[config.mk]
export PLATFORM = ihp-sg13g2
export DESIGN_NAME = rf_wb_arbiter
export DESIGN_NICKNAME = d
export VERILOG_FILES = /design/src/rtl/rf_wb_arbiter.sv
export SDC_FILE = /design/constraint.sdc
export NUM_CORES = 1
export LEC_CHECK = 0
export ABC_AREA = 1
export ABC_CLOCK_PERIOD_IN_PS = 3480
export BUFFER_PORTS_ARGS = -buffer_cell sg13g2_buf_2
export CAP_MARGIN = 25
export CORE_MARGIN = 20
export CORE_UTILIZATION = 31
export CTS_CLUSTER_SIZE = 8
export DETAILED_ROUTE_END_ITERATION = 6
export SLEW_MARGIN = 20
export SYNTH_ARGS = -nofsm -noshare
export SYNTH_HDL_FRONTEND = slang
export SYNTH_SLANG_ARGS = --single-unit
[constraint.sdc]
create_clock -name clk -period 3.48 [get_ports clk]
set_clock_uncertainty 0.05 [all_clocks]
set_input_delay 0.696 -clock clk [delete_from_list [all_inputs] [get_ports clk]]
set_output_delay 0.696 -clock clk [all_outputs]
set_load 0.02 [all_outputs]
[src/rtl/rf_wb_arbiter.sv]
// Register-file write-port controller: round-robin arbitration of two writeback
// requesters onto one registered write port, plus a per-register outstanding-write scoreboard.
module rf_wb_arbiter #(
    parameter int DATA_W = 8,
    parameter int ADDR_W = 3
) (
    input  logic                  clk,
    input  logic                  reset,
    input  logic                  a_valid,
    input  logic [ADDR_W-1:0]     a_addr,
    input  logic [DATA_W-1:0]     a_data,
    output logic                  a_ready,
    input  logic                  b_valid,
    input  logic [ADDR_W-1:0]     b_addr,
    input  logic [DATA_W-1:0]     b_data,
    output logic                  b_ready,
    output logic                  wr_en,
    output logic [ADDR_W-1:0]     wr_addr,
    output logic [DATA_W-1:0]     wr_data,
    input  logic                  iss_valid,
    input  logic [ADDR_W-1:0]     iss_addr,
    output logic                  iss_ready,
    input  logic                  rs1_en,
    input  logic [ADDR_W-1:0]     rs1,
    input  logic                  rs2_en,
    input  logic [ADDR_W-1:0]     rs2,
    output logic                  stall,
    output logic [2**ADDR_W-1:0]  busy,
    output logic                  err
);

    localparam int NREG = 2**ADDR_W;

    typedef enum logic {RR_A, RR_B} rr_t;

    rr_t        rr;
    logic [1:0] cnt [NREG];

    logic            a_grant;
    logic            b_grant;
    logic            iss_fire;
    logic [NREG-1:0] inc_vec;
    logic [NREG-1:0] dec_vec;
    logic            underflow;

    // On conflict the requester that did not win last time goes first.
    assign a_grant = !reset && a_valid && (!b_valid || rr == RR_B);
    assign b_grant = !reset && b_valid && (!a_valid || rr == RR_A);
    assign a_ready = a_grant;
    assign b_ready = b_grant;

    assign iss_ready = !reset && (cnt[iss_addr] != 2'd3);
    assign iss_fire  = iss_valid && iss_ready;

    // NOTE: every variable assigned in always_comb gets a default first, so no latch is inferred.
    always_comb begin
        inc_vec = '0;
        dec_vec = '0;
        busy    = '0;
        for (int i = 0; i < NREG; i++) begin
            inc_vec[i] = iss_fire && (iss_addr == ADDR_W'(i));
            dec_vec[i] = wr_en && (wr_addr == ADDR_W'(i));
            busy[i]    = (cnt[i] != 2'd0);
        end
    end

    // A commit matched by a same-cycle issue to the same register is not an underflow.
    assign underflow = wr_en && (cnt[wr_addr] == 2'd0)
                       && !(iss_fire && (iss_addr == wr_addr));

    // No bypass: a commit in flight still stalls readers this cycle.
    assign stall = (rs1_en && busy[rs1]) || (rs2_en && busy[rs2]);

    // NOTE: sequential state uses non-blocking assignments only, so every register
    // samples pre-edge values regardless of statement order.
    always_ff @(posedge clk) begin
        if (reset) begin
            wr_en   <= 1'b0;
            wr_addr <= '0;
            wr_data <= '0;
            rr      <= RR_B;
            err     <= 1'b0;
            // NOTE: the counter array is small and its contents define busy/stall,
            // so it is reset explicitly rather than left as uninitialised memory.
            for (int i = 0; i < NREG; i++) begin
                cnt[i] <= 2'd0;
            end
        end else begin
            wr_en <= a_grant || b_grant;
            if (a_grant) begin
                wr_addr <= a_addr;
                wr_data <= a_data;
                rr      <= RR_A;
            end else if (b_grant) begin
                wr_addr <= b_addr;
                wr_data <= b_data;
                rr      <= RR_B;
            end

            for (int i = 0; i < NREG; i++) begin
                case ({inc_vec[i], dec_vec[i]})
                    2'b10: cnt[i] <= cnt[i] + 2'd1;
                    2'b01: if (cnt[i] != 2'd0) cnt[i] <= cnt[i] - 2'd1;
                    default: ;
                endcase
            end

            if (underflow) begin
                err <= 1'b1;
            end
        end
    end

endmodule

# Word-level counts from Yosys, hierarchy flattened
# Memories as Yosys holds them, arrays and structs flattened. A register that Yosys moved wholly into a read port is not among the register bits.
# Cells that the tools add are included.
# totals
word_cells,206
latchBits,0
output_inout_bits,25
input_bits,38
ramBits,16
register_bits,14
mem_count,1
mem_bits_ro,0
# op_classes
mul,0
n_bitwise,17
n_eq_ne,32
n_div,0
addsub,16
n_mux,86
reduce_logical,47
shift,0
order_cmp,2
# memory_table
memory,depth,width,rd,rd_clocked_by_memory_dff,wr,line_no,rtl
cnt,8,2,10,1,8,37,logic [1:0] cnt [NREG];
# ops
cell,n
$mux W1,62
$mux W2,16
$logic_and A1 B1 Y1,27
$eq A3 B3 Y1 const B,8
$reduce_bool A2 Y1,9
$add A2 B1 Y2 const B,8
$eq A2 B1 Y1 const B,8
$eq A2 B2 Y1 const B,8
$mux W8,2
$or A1 B1 Y1,16
$sub A2 B1 Y2 const B,8
$eq A3 B2 Y1 const B,4
$mux W3,4
$lt A3 B4 Y1 const B,2
$bmux W1 S3,2
$eq A3 B1 Y1 const B,2
$logic_not A3 Y1,2
$logic_not A1 Y1,4
$logic_or A1 B1 Y1,4
$eq A3 B3 Y1,1
$logic_not A2 Y1,1
$ne A2 B2 Y1 const B,1
$not A1 Y1,1

# Logic depth before layout (Yosys ltp)
# Gate-level depths: netlist of the first run.
# An unclocked memory read counts as a cell.
# logic_depth
ltp_word,11
ltp_mapped,16
ltp_nobuf,14

# Worst setup path before layout of the first run
# OpenSTA, ideal clock, no wires.
# synth_path
path_type,input -> output
start,input port iss_addr[0]
end,output port iss_ready
cell_stages,7
path_buffers,1
arrival_time_ns,1.257
path_slack_ns,1.477
t_required_ns,2.734
cell_sequence,buf_8 -> nor2_2 -> a21oi_1 -> nand2_1 -> nand2_1 -> nor2b_1 -> nor2_1
# synth_between
elab_chain_cells,3
# synth_rtl
element,line_no,rtl
"start, declared",21,"input logic [ADDR_W-1:0] iss_addr,"
$mem_v2 Z8 W2,--,
$ne A2 B2 Y1,52,assign iss_ready = !reset && (cnt[iss_addr] != 2'd3);
$logic_and A1 B1 Y1,52,
"end, declared",22,"output logic iss_ready,"
# Every way passes these cells.

# Worst setup path in the final report of the first run
# Same ends and word-level chain as after synthesis.

==> out/metrics.yaml, run 1 <==
run_status:
  status: "finished clean"
floorplan:
  dieWidth_um: 157
  rows: 30
  well_tap_count: 0
  core_area_mm2: 0.0133
  io_pins: 63
  start_util_pct: 32.2
  die_height_um: 157
  dieArea_mm2: 0.0248
synthesis:
  synth.most_common_cell: "nand2_1"
  synth_top_area_share_pct: 37.8
  yosys_warnings: 1
  synth.distinct_cells: 30
  synth_common_cells: "nand2_1 (53), inv_1 (39), o21ai_1 (36)"
  synth_seq_cells: 33
  syn_area_per_cell_um2: 12.8
  synthFlopType: "dfrbpq_1"
  synthTopCellsByArea: "dfrbpq_1 (38%), nand2_1 (9.0%), o21ai_1 (7.6%)"
  synth_top_cell_by_area: "dfrbpq_1"
  ys_seq_area_share_pct: 37.8
  netlist_area_mm2: 0.00428
  synth_cells: 333
sta:
  drv_fanout: 0
  max_freq_ghz: 0.426
  tightest_slew_ns: 0.341
  fin_crit_sh_pct: 67.4
  finalMaxSlewViolations: 0
  setup_tns_ns: 0
  slew-limit-headroom_pct: 86.4
  finalSetupViolCount: 0
  hold_viol: 0
  period_needed_ns: 2.35
  rsz0062_at_grt: "false"
  worst_slack_ns: 1.13
power_and_ir_drop:
  power_switching_share_pct: 22.2
  p_leak_nw: 518
  p_clk_share_pct: 22.6
  p_seq_share_pct: 62.1
  p_total_mw: 0.891
  internal_power_mw: 0.692
  power_density_mw_per_mm2: 172
  ir_drop_mv: 2.46
  p_comb_share_pct: 15.3
  p_sw_mw: 0.198
cts:
  cts_root_buffer: "buf_4"
  clk_latency_ns: 0.23
  cts_max_level: 3
  clkSinkCount: 33
  cts_buffer_depth: 2
  cts_tree: "done"
  cts_resized: 0
  post-cts-setup-buffer-count: 0
  hold_buffers: 0
  clk_pin_slew_ns: 0.04
  cts_buffers: 9
final_layout:
  fill_cells: 896
  post-route-util_pct: 39.0
  finalNetCount: 478
  fin_cells: 445
  final_layout_size_suffix_gt1_share_pct: 20.0
  area_growth_pct: 21.1
  antennaDiodeCount: 0
job:
  drv_cap: 0
global_route:
  grt_max_degree: 9
  grt.total_usage_pct: 5.51
  grt_pass1_wl_um: 15000
  grt_pass1_vias: 2391
  grt_remaining_overflow: 0
  antenna_found_initial: 0
placed_design:
  gp_congestion: 0.586
  io_buffer_count: 62
  hpwlAfterDp_um: 8180
  place_ws_ns: 1.15
  dp_cells: 429
setup_path:
  worst-path-max-fanout: 8
  critPathBufInv: 3
  critPathRequiredTime_ns: 2.73
  critPathKind: "primary input to output pin"
  cp-start-kind: "primary input"
  critical_path.cell_chain: "buf_2 > buf_1 > nand2_2 > nor2b_1 > a21oi_1 > nand2_1 > nand2_1 > nor2b_1 > nor2_1 > buf_2"
  end_kind: "output pin"
  path_delay_family: "simple AND/OR/NAND/NOR gates"
  max_stage_delay_ns: 0.18
  slowest_stage: "buf_1"
  cp.arrival_ns: 1.60
drt:
  wl_um: 9900
  vias_per_cell: 5.45
  ant_nets: 0
  num_vias: 2424
  drc: 0
  first_iter_violations: 80
  wl_per_cell_um: 22.2
  firstDrtPassIters: 4
min_path:
  hold_class: "register to register"
==> stage by stage <==
stage | hold slack [ns] | instance area [um2]
6_report | 0.236 | 5180
5_1_grt | 0.257 | 5180
4_1_cts | 0.243 | 5180
3_5_place_dp | 0.232 | 5010
3_3_place_gp | 0.231 | 5010
2_1_floorplan | 0.225 | 4510
==> worst reg2reg max path, stage delays in order, from the launching register on <==
cell	delay [ns]
dfrbpq_1	0.23
nor2b_1	0.10
a21oi_1	0.10
nand2_1	0.07
nand2_1	0.06
nand2_2	0.06
nor3_2	0.17
buf_1	0.20
nand4_1	0.23
a21oi_2	0.13
nand2_1	0.06
nand2_1	0.04
==> power by group through the flow <==
stage	Clock (mW)	Sequential (mW)	Combinational [mW]
2_1_floorplan	0	0.567	0.0755
3_3_place_gp	0	0.559	0.134
3_5_place_dp	0	0.560	0.135
4_1_cts	0.210	0.554	0.136
5_1_grt	0.226	0.555	0.151
6_report	0.201	0.553	0.136
==> state kept, by name, indices dropped and copies added, names as in the netlist, named ones only <==
register	cells
wr_data	8
cnt	16
wr_addr	3
rr	1
wr_en	1
err	1
==> final cells by class <==
class	count	area, um2	share of cell area [%]
Sequential cell	33	1620	31.2
Clock buffer	9	131	2.52
Inverter	42	245	4.73
Tie cell	33	240	4.62
Multi-Input combinational cell	247	2260	43.6
Clock inverter	7	38.1	0.736
Timing Repair Buffer	74	650	12.5
==> per-layer routing <==
layer / global-route usage (%) / up-vias / routed length, um
Metal5: 0 / - / 0
Metal1: - / 1327 / -
Metal2: 12.9 / 1051 / 5010
Metal4: 0.169 / 0 / 244
Metal3: 9.39 / 46 / 4650
==> cell usage in the layout (no fill, tap or decap), types with 2 or more instances in the layout <==
| cell type | Yosys | final |
|---|---|---|
| a21oi_2 | 3 | 3 |
| nor2_2 | 5 | 5 |
| xor2_1 | 5 | 5 |
| xnor2_1 | 4 | 4 |
| inv_1 | 39 | 46 |
| o21ai_1 | 36 | 36 |
| nand2_2 | 6 | 6 |
| buf_2 | 3 | 62 |
| buf_1 | 4 | 12 |
| nand3_1 | 33 | 33 |
| nor3_1 | 12 | 12 |
| nor2b_1 | 5 | 5 |
| dfrbpq_1 | 33 | 33 |
| buf_4 | 0 | 9 |
| a22oi_1 | 3 | 3 |
| nor2_1 | 25 | 25 |
| nand2_1 | 53 | 53 |
| tiehi | 1 | 33 |
| nand3b_1 | 3 | 3 |
| inv_2 | 2 | 2 |
| mux2_1 | 2 | 2 |
| nand4_1 | 14 | 14 |
| a21oi_1 | 22 | 22 |
| nand2b_1 | 12 | 12 |
==> logic make-up after synthesis <==
family,count (synthesis),synth area share (%)
AND/OR/NAND/NOR,170,34.2
buffers and inverters,52,9.20
other,1,0.170
XOR/XNOR,9,3.05
AO/OA/AOI/OAI,66,14.7
multiplexers,2,0.848
flip-flops,33,37.8
==> worst paths after layout <==
check                            startpoint  depth (start not counted)   endpoint  slack, ns
worst min-delay path                    err                          2        err       0.24
worst max register to register    cnt[7][1]                         11  cnt[7][1]       1.88
worst max-delay path            iss_addr[0]                         10  iss_ready       1.13
worst min register to register          err                          2        err       0.24
Power figures use the tool's default switching activity.
==> run 2, diff against run 1 <==
- ABC_CLOCK_PERIOD_IN_PS: 3480 -> 2150
- clock period: 3.48 -> 2.15 ns (I/O delays scaled with it)
==> run 2 against run 1 <==
Compared with the run above:
- power increased by 62%
- wire length is 0.82% higher
- clock power is 60% higher
- first-iteration DRC count rose by 53%
- die area stayed put
- largest power group unchanged
- largest cell class unchanged
- register-to-register slack worse by 1.3 ns
- hold slack improved by 0.0012 ns
- via count increased by 2.3%
- highest routed layer unchanged
==> out/metrics.yaml, run 2 (synthesized netlist as in run 1, its figures left out) <==
final_layout:
  layout_common_cells: "buf_2 (62), nand2_1 (53), inv_1 (46)"
  largest_registers: "cnt (16), wr_data (8), wr_addr (3)"
  post-route-util_pct: 39.1  # +0.055 points
  finalNetCount: 479  # +0.21%
  final_layout_size_suffix_gt1_share_pct: 20.0  # -0.045 points
  regMostFlops: "cnt"
  largest_register_ffs: 16  # unchanged
  area_growth_pct: 21.2
  final_common_cell: "buf_2"
  fin_area_mm2: 0.00519  # +0.14%
  fin_cells: 446  # +0.22%
  antennaDiodeCount: 0  # unchanged
floorplan:
  io_pins: 63  # unchanged
  start_util_pct: 32.2  # unchanged
  rows: 30  # unchanged
  well_tap_count: 0  # unchanged
  dieArea_mm2: 0.0248  # unchanged
  die_height_um: 157  # unchanged
  core_area_mm2: 0.0133  # unchanged
  dieWidth_um: 157  # unchanged
setup_path:
  rr_endpoint: "cnt[5][1]"
  r2r_slack_ns: 0.62  # -1.26 ns
  critPathBufInv: 3  # unchanged
  cp_common_cell: "nand2_1"
  critPathKind: "primary input to register"
  rr_startpoint: "cnt[1][0]"
  critPathRequiredTime_ns: 2.21  # -0.52 ns
  path_delay_family: "simple AND/OR/NAND/NOR gates"
  end_kind: "register"
  worst-path-max-fanout: 8  # unchanged
  slowest_stage: "nor3_2"
  max_stage_delay_ns: 0.21  # +0.03 ns
  critical_path.cell_chain: "buf_2 > buf_1 > nor2_2 > a21oi_1 > nand2_1 > nand2_1 > nor2b_1 > nor3_2 > buf_1 > nand3_1 > nand2_1 > nand2_2 > nor2_2 > nand2_1 > nand2b_1"
  cp-start-kind: "primary input"
  cp.arrival_ns: 1.83  # +0.23 ns
  reg2regPathDepth: 13  # +2
sta:
  drv_fanout: 0  # unchanged
  tightest_slew_ns: 0.259  # -0.0815 ns
  fin_crit_sh_pct: 82.3
  slew-limit-headroom_pct: 89.7  # +3.3 points
  setup_tns_ns: 0  # unchanged
  max_freq_ghz: 0.565
  finalMaxSlewViolations: 0  # unchanged
  worst_slack_ns: 0.381  # -0.753 ns
  finalSetupViolCount: 0  # unchanged
  period_needed_ns: 1.77
  rsz0062_at_grt: "false"
  hold_viol: 0  # unchanged
  holdWs_ns: 0.237  # +0.00116 ns
cts:
  cts_buffer_depth: 2  # unchanged
  post-cts-setup-buffer-count: 0  # unchanged
  cts_root_buffer: "buf_4"
  cts_resized: 0  # unchanged
  cts_max_level: 3  # unchanged
  clk_pin_slew_ns: 0.05  # about the same
  clkSinkCount: 33  # unchanged
  clk_latency_ns: 0.23  # about the same
  cts_buffers: 9  # unchanged
  hold_buffers: 0  # unchanged
  cts_tree: "done"
drt:
  ant_nets: 0  # unchanged
  wl_um: 9980  # +0.82%
  num_vias: 2480  # +2.3%
  vias_per_cell: 5.56  # +2.1%
  drc: 0  # unchanged
  wl_per_cell_um: 22.4  # +0.59%
  firstDrtPassIters: 4  # unchanged
  first_iter_violations: 122  # +53%
min_path:
  hold_class: "register to register"
  min_to: "err"
  min_from: "err"
  min_delay_path_depth: 2  # unchanged
placed_design:
  dp_cells: 430  # +0.23%
  place_area_mm2: 0.00502  # +0.14%
  gp_congestion: 0.586  # about the same
  io_buffer_count: 62  # unchanged
  place_ws_ns: 0.192  # -0.962 ns
  hpwlAfterDp_um: 8240  # +0.77%
global_route:
  grt_remaining_overflow: 0  # unchanged
  grt.total_usage_pct: 5.53  # +0.029 points
  grt_max_degree: 9  # unchanged
  grt_pass1_vias: 2455  # +2.7%
  antenna_found_initial: 0  # unchanged
  grt_pass1_wl_um: 15300  # +2.1%
power_and_ir_drop:
  p_leak_nw: 517  # -0.36%
  p_total_mw: 1.44  # +62%
  ir_drop_mv: 8.76  # +260%
  power_density_mw_per_mm2: 278  # +61%
run_status:
  status: "finished clean"
job:
  drv_cap: 0  # unchanged
[run 2: cell count changes in the layout (fill, tap and decap cells not counted)]
cell   delta
buf_1     +1
[run 2: area by class of cell]
cell class | count | area, um2
clock buffers | 9 | 131
clock inverters | 7 | 38.1
fillers | 905 | 8090
inverters | 42 | 245
multi-input cells | 247 | 2260
flip-flops and latches | 33 | 1620
tie cells | 33 | 240
repair buffers | 75 | 657
[run 2: metal layers]
layer | wire length, um | vias up | GRT usage [%]
Metal2 | 4980 | 1086 | 12.7
Metal5 | 0 | - | 0
Metal3 | 4780 | 62 | 9.75
Metal4 | 220 | 0 | 0
Metal1 | - | 1332 | -
[run 2: how the worst max path moves through the flow]
stage	startpoint	endpoint	slack, ns	depth (start not counted)
after floorplan	iss_addr[0]	cnt[6][0]	0.59	11
after global placement	iss_addr[0]	cnt[1][0]	0.25	12
after detailed placement	iss_addr[0]	cnt[5][1]	0.19	16
after CTS	iss_addr[0]	iss_ready	0.41	10
after global routing	iss_addr[0]	cnt[4][1]	0.26	16
final	iss_addr[0]	cnt[5][1]	0.38	15
[run 2: power breakdown]
part | total [mW] | internal [mW] | switching [mW]
clock | 0.322 | 0.163 | 0.158
combinational | 0.222 | 0.0822 | 0.140
sequential | 0.897 | 0.876 | 0.0205
total | 1.44 | 1.12 | 0.319
[run 2: worst register-to-register path, stage delays in order (launching register included)]
cell      delay (ns)
dfrbpq_1        0.23
nor2b_1         0.10
a21oi_1         0.07
nand2_1         0.08
nand2_1         0.05
nor2b_1         0.05
nor3_2          0.21
buf_1           0.17
nand3_1         0.12
nand2_1         0.07
nand2_2         0.06
nor2_2          0.06
nand2_1         0.05
nand2b_1        0.04
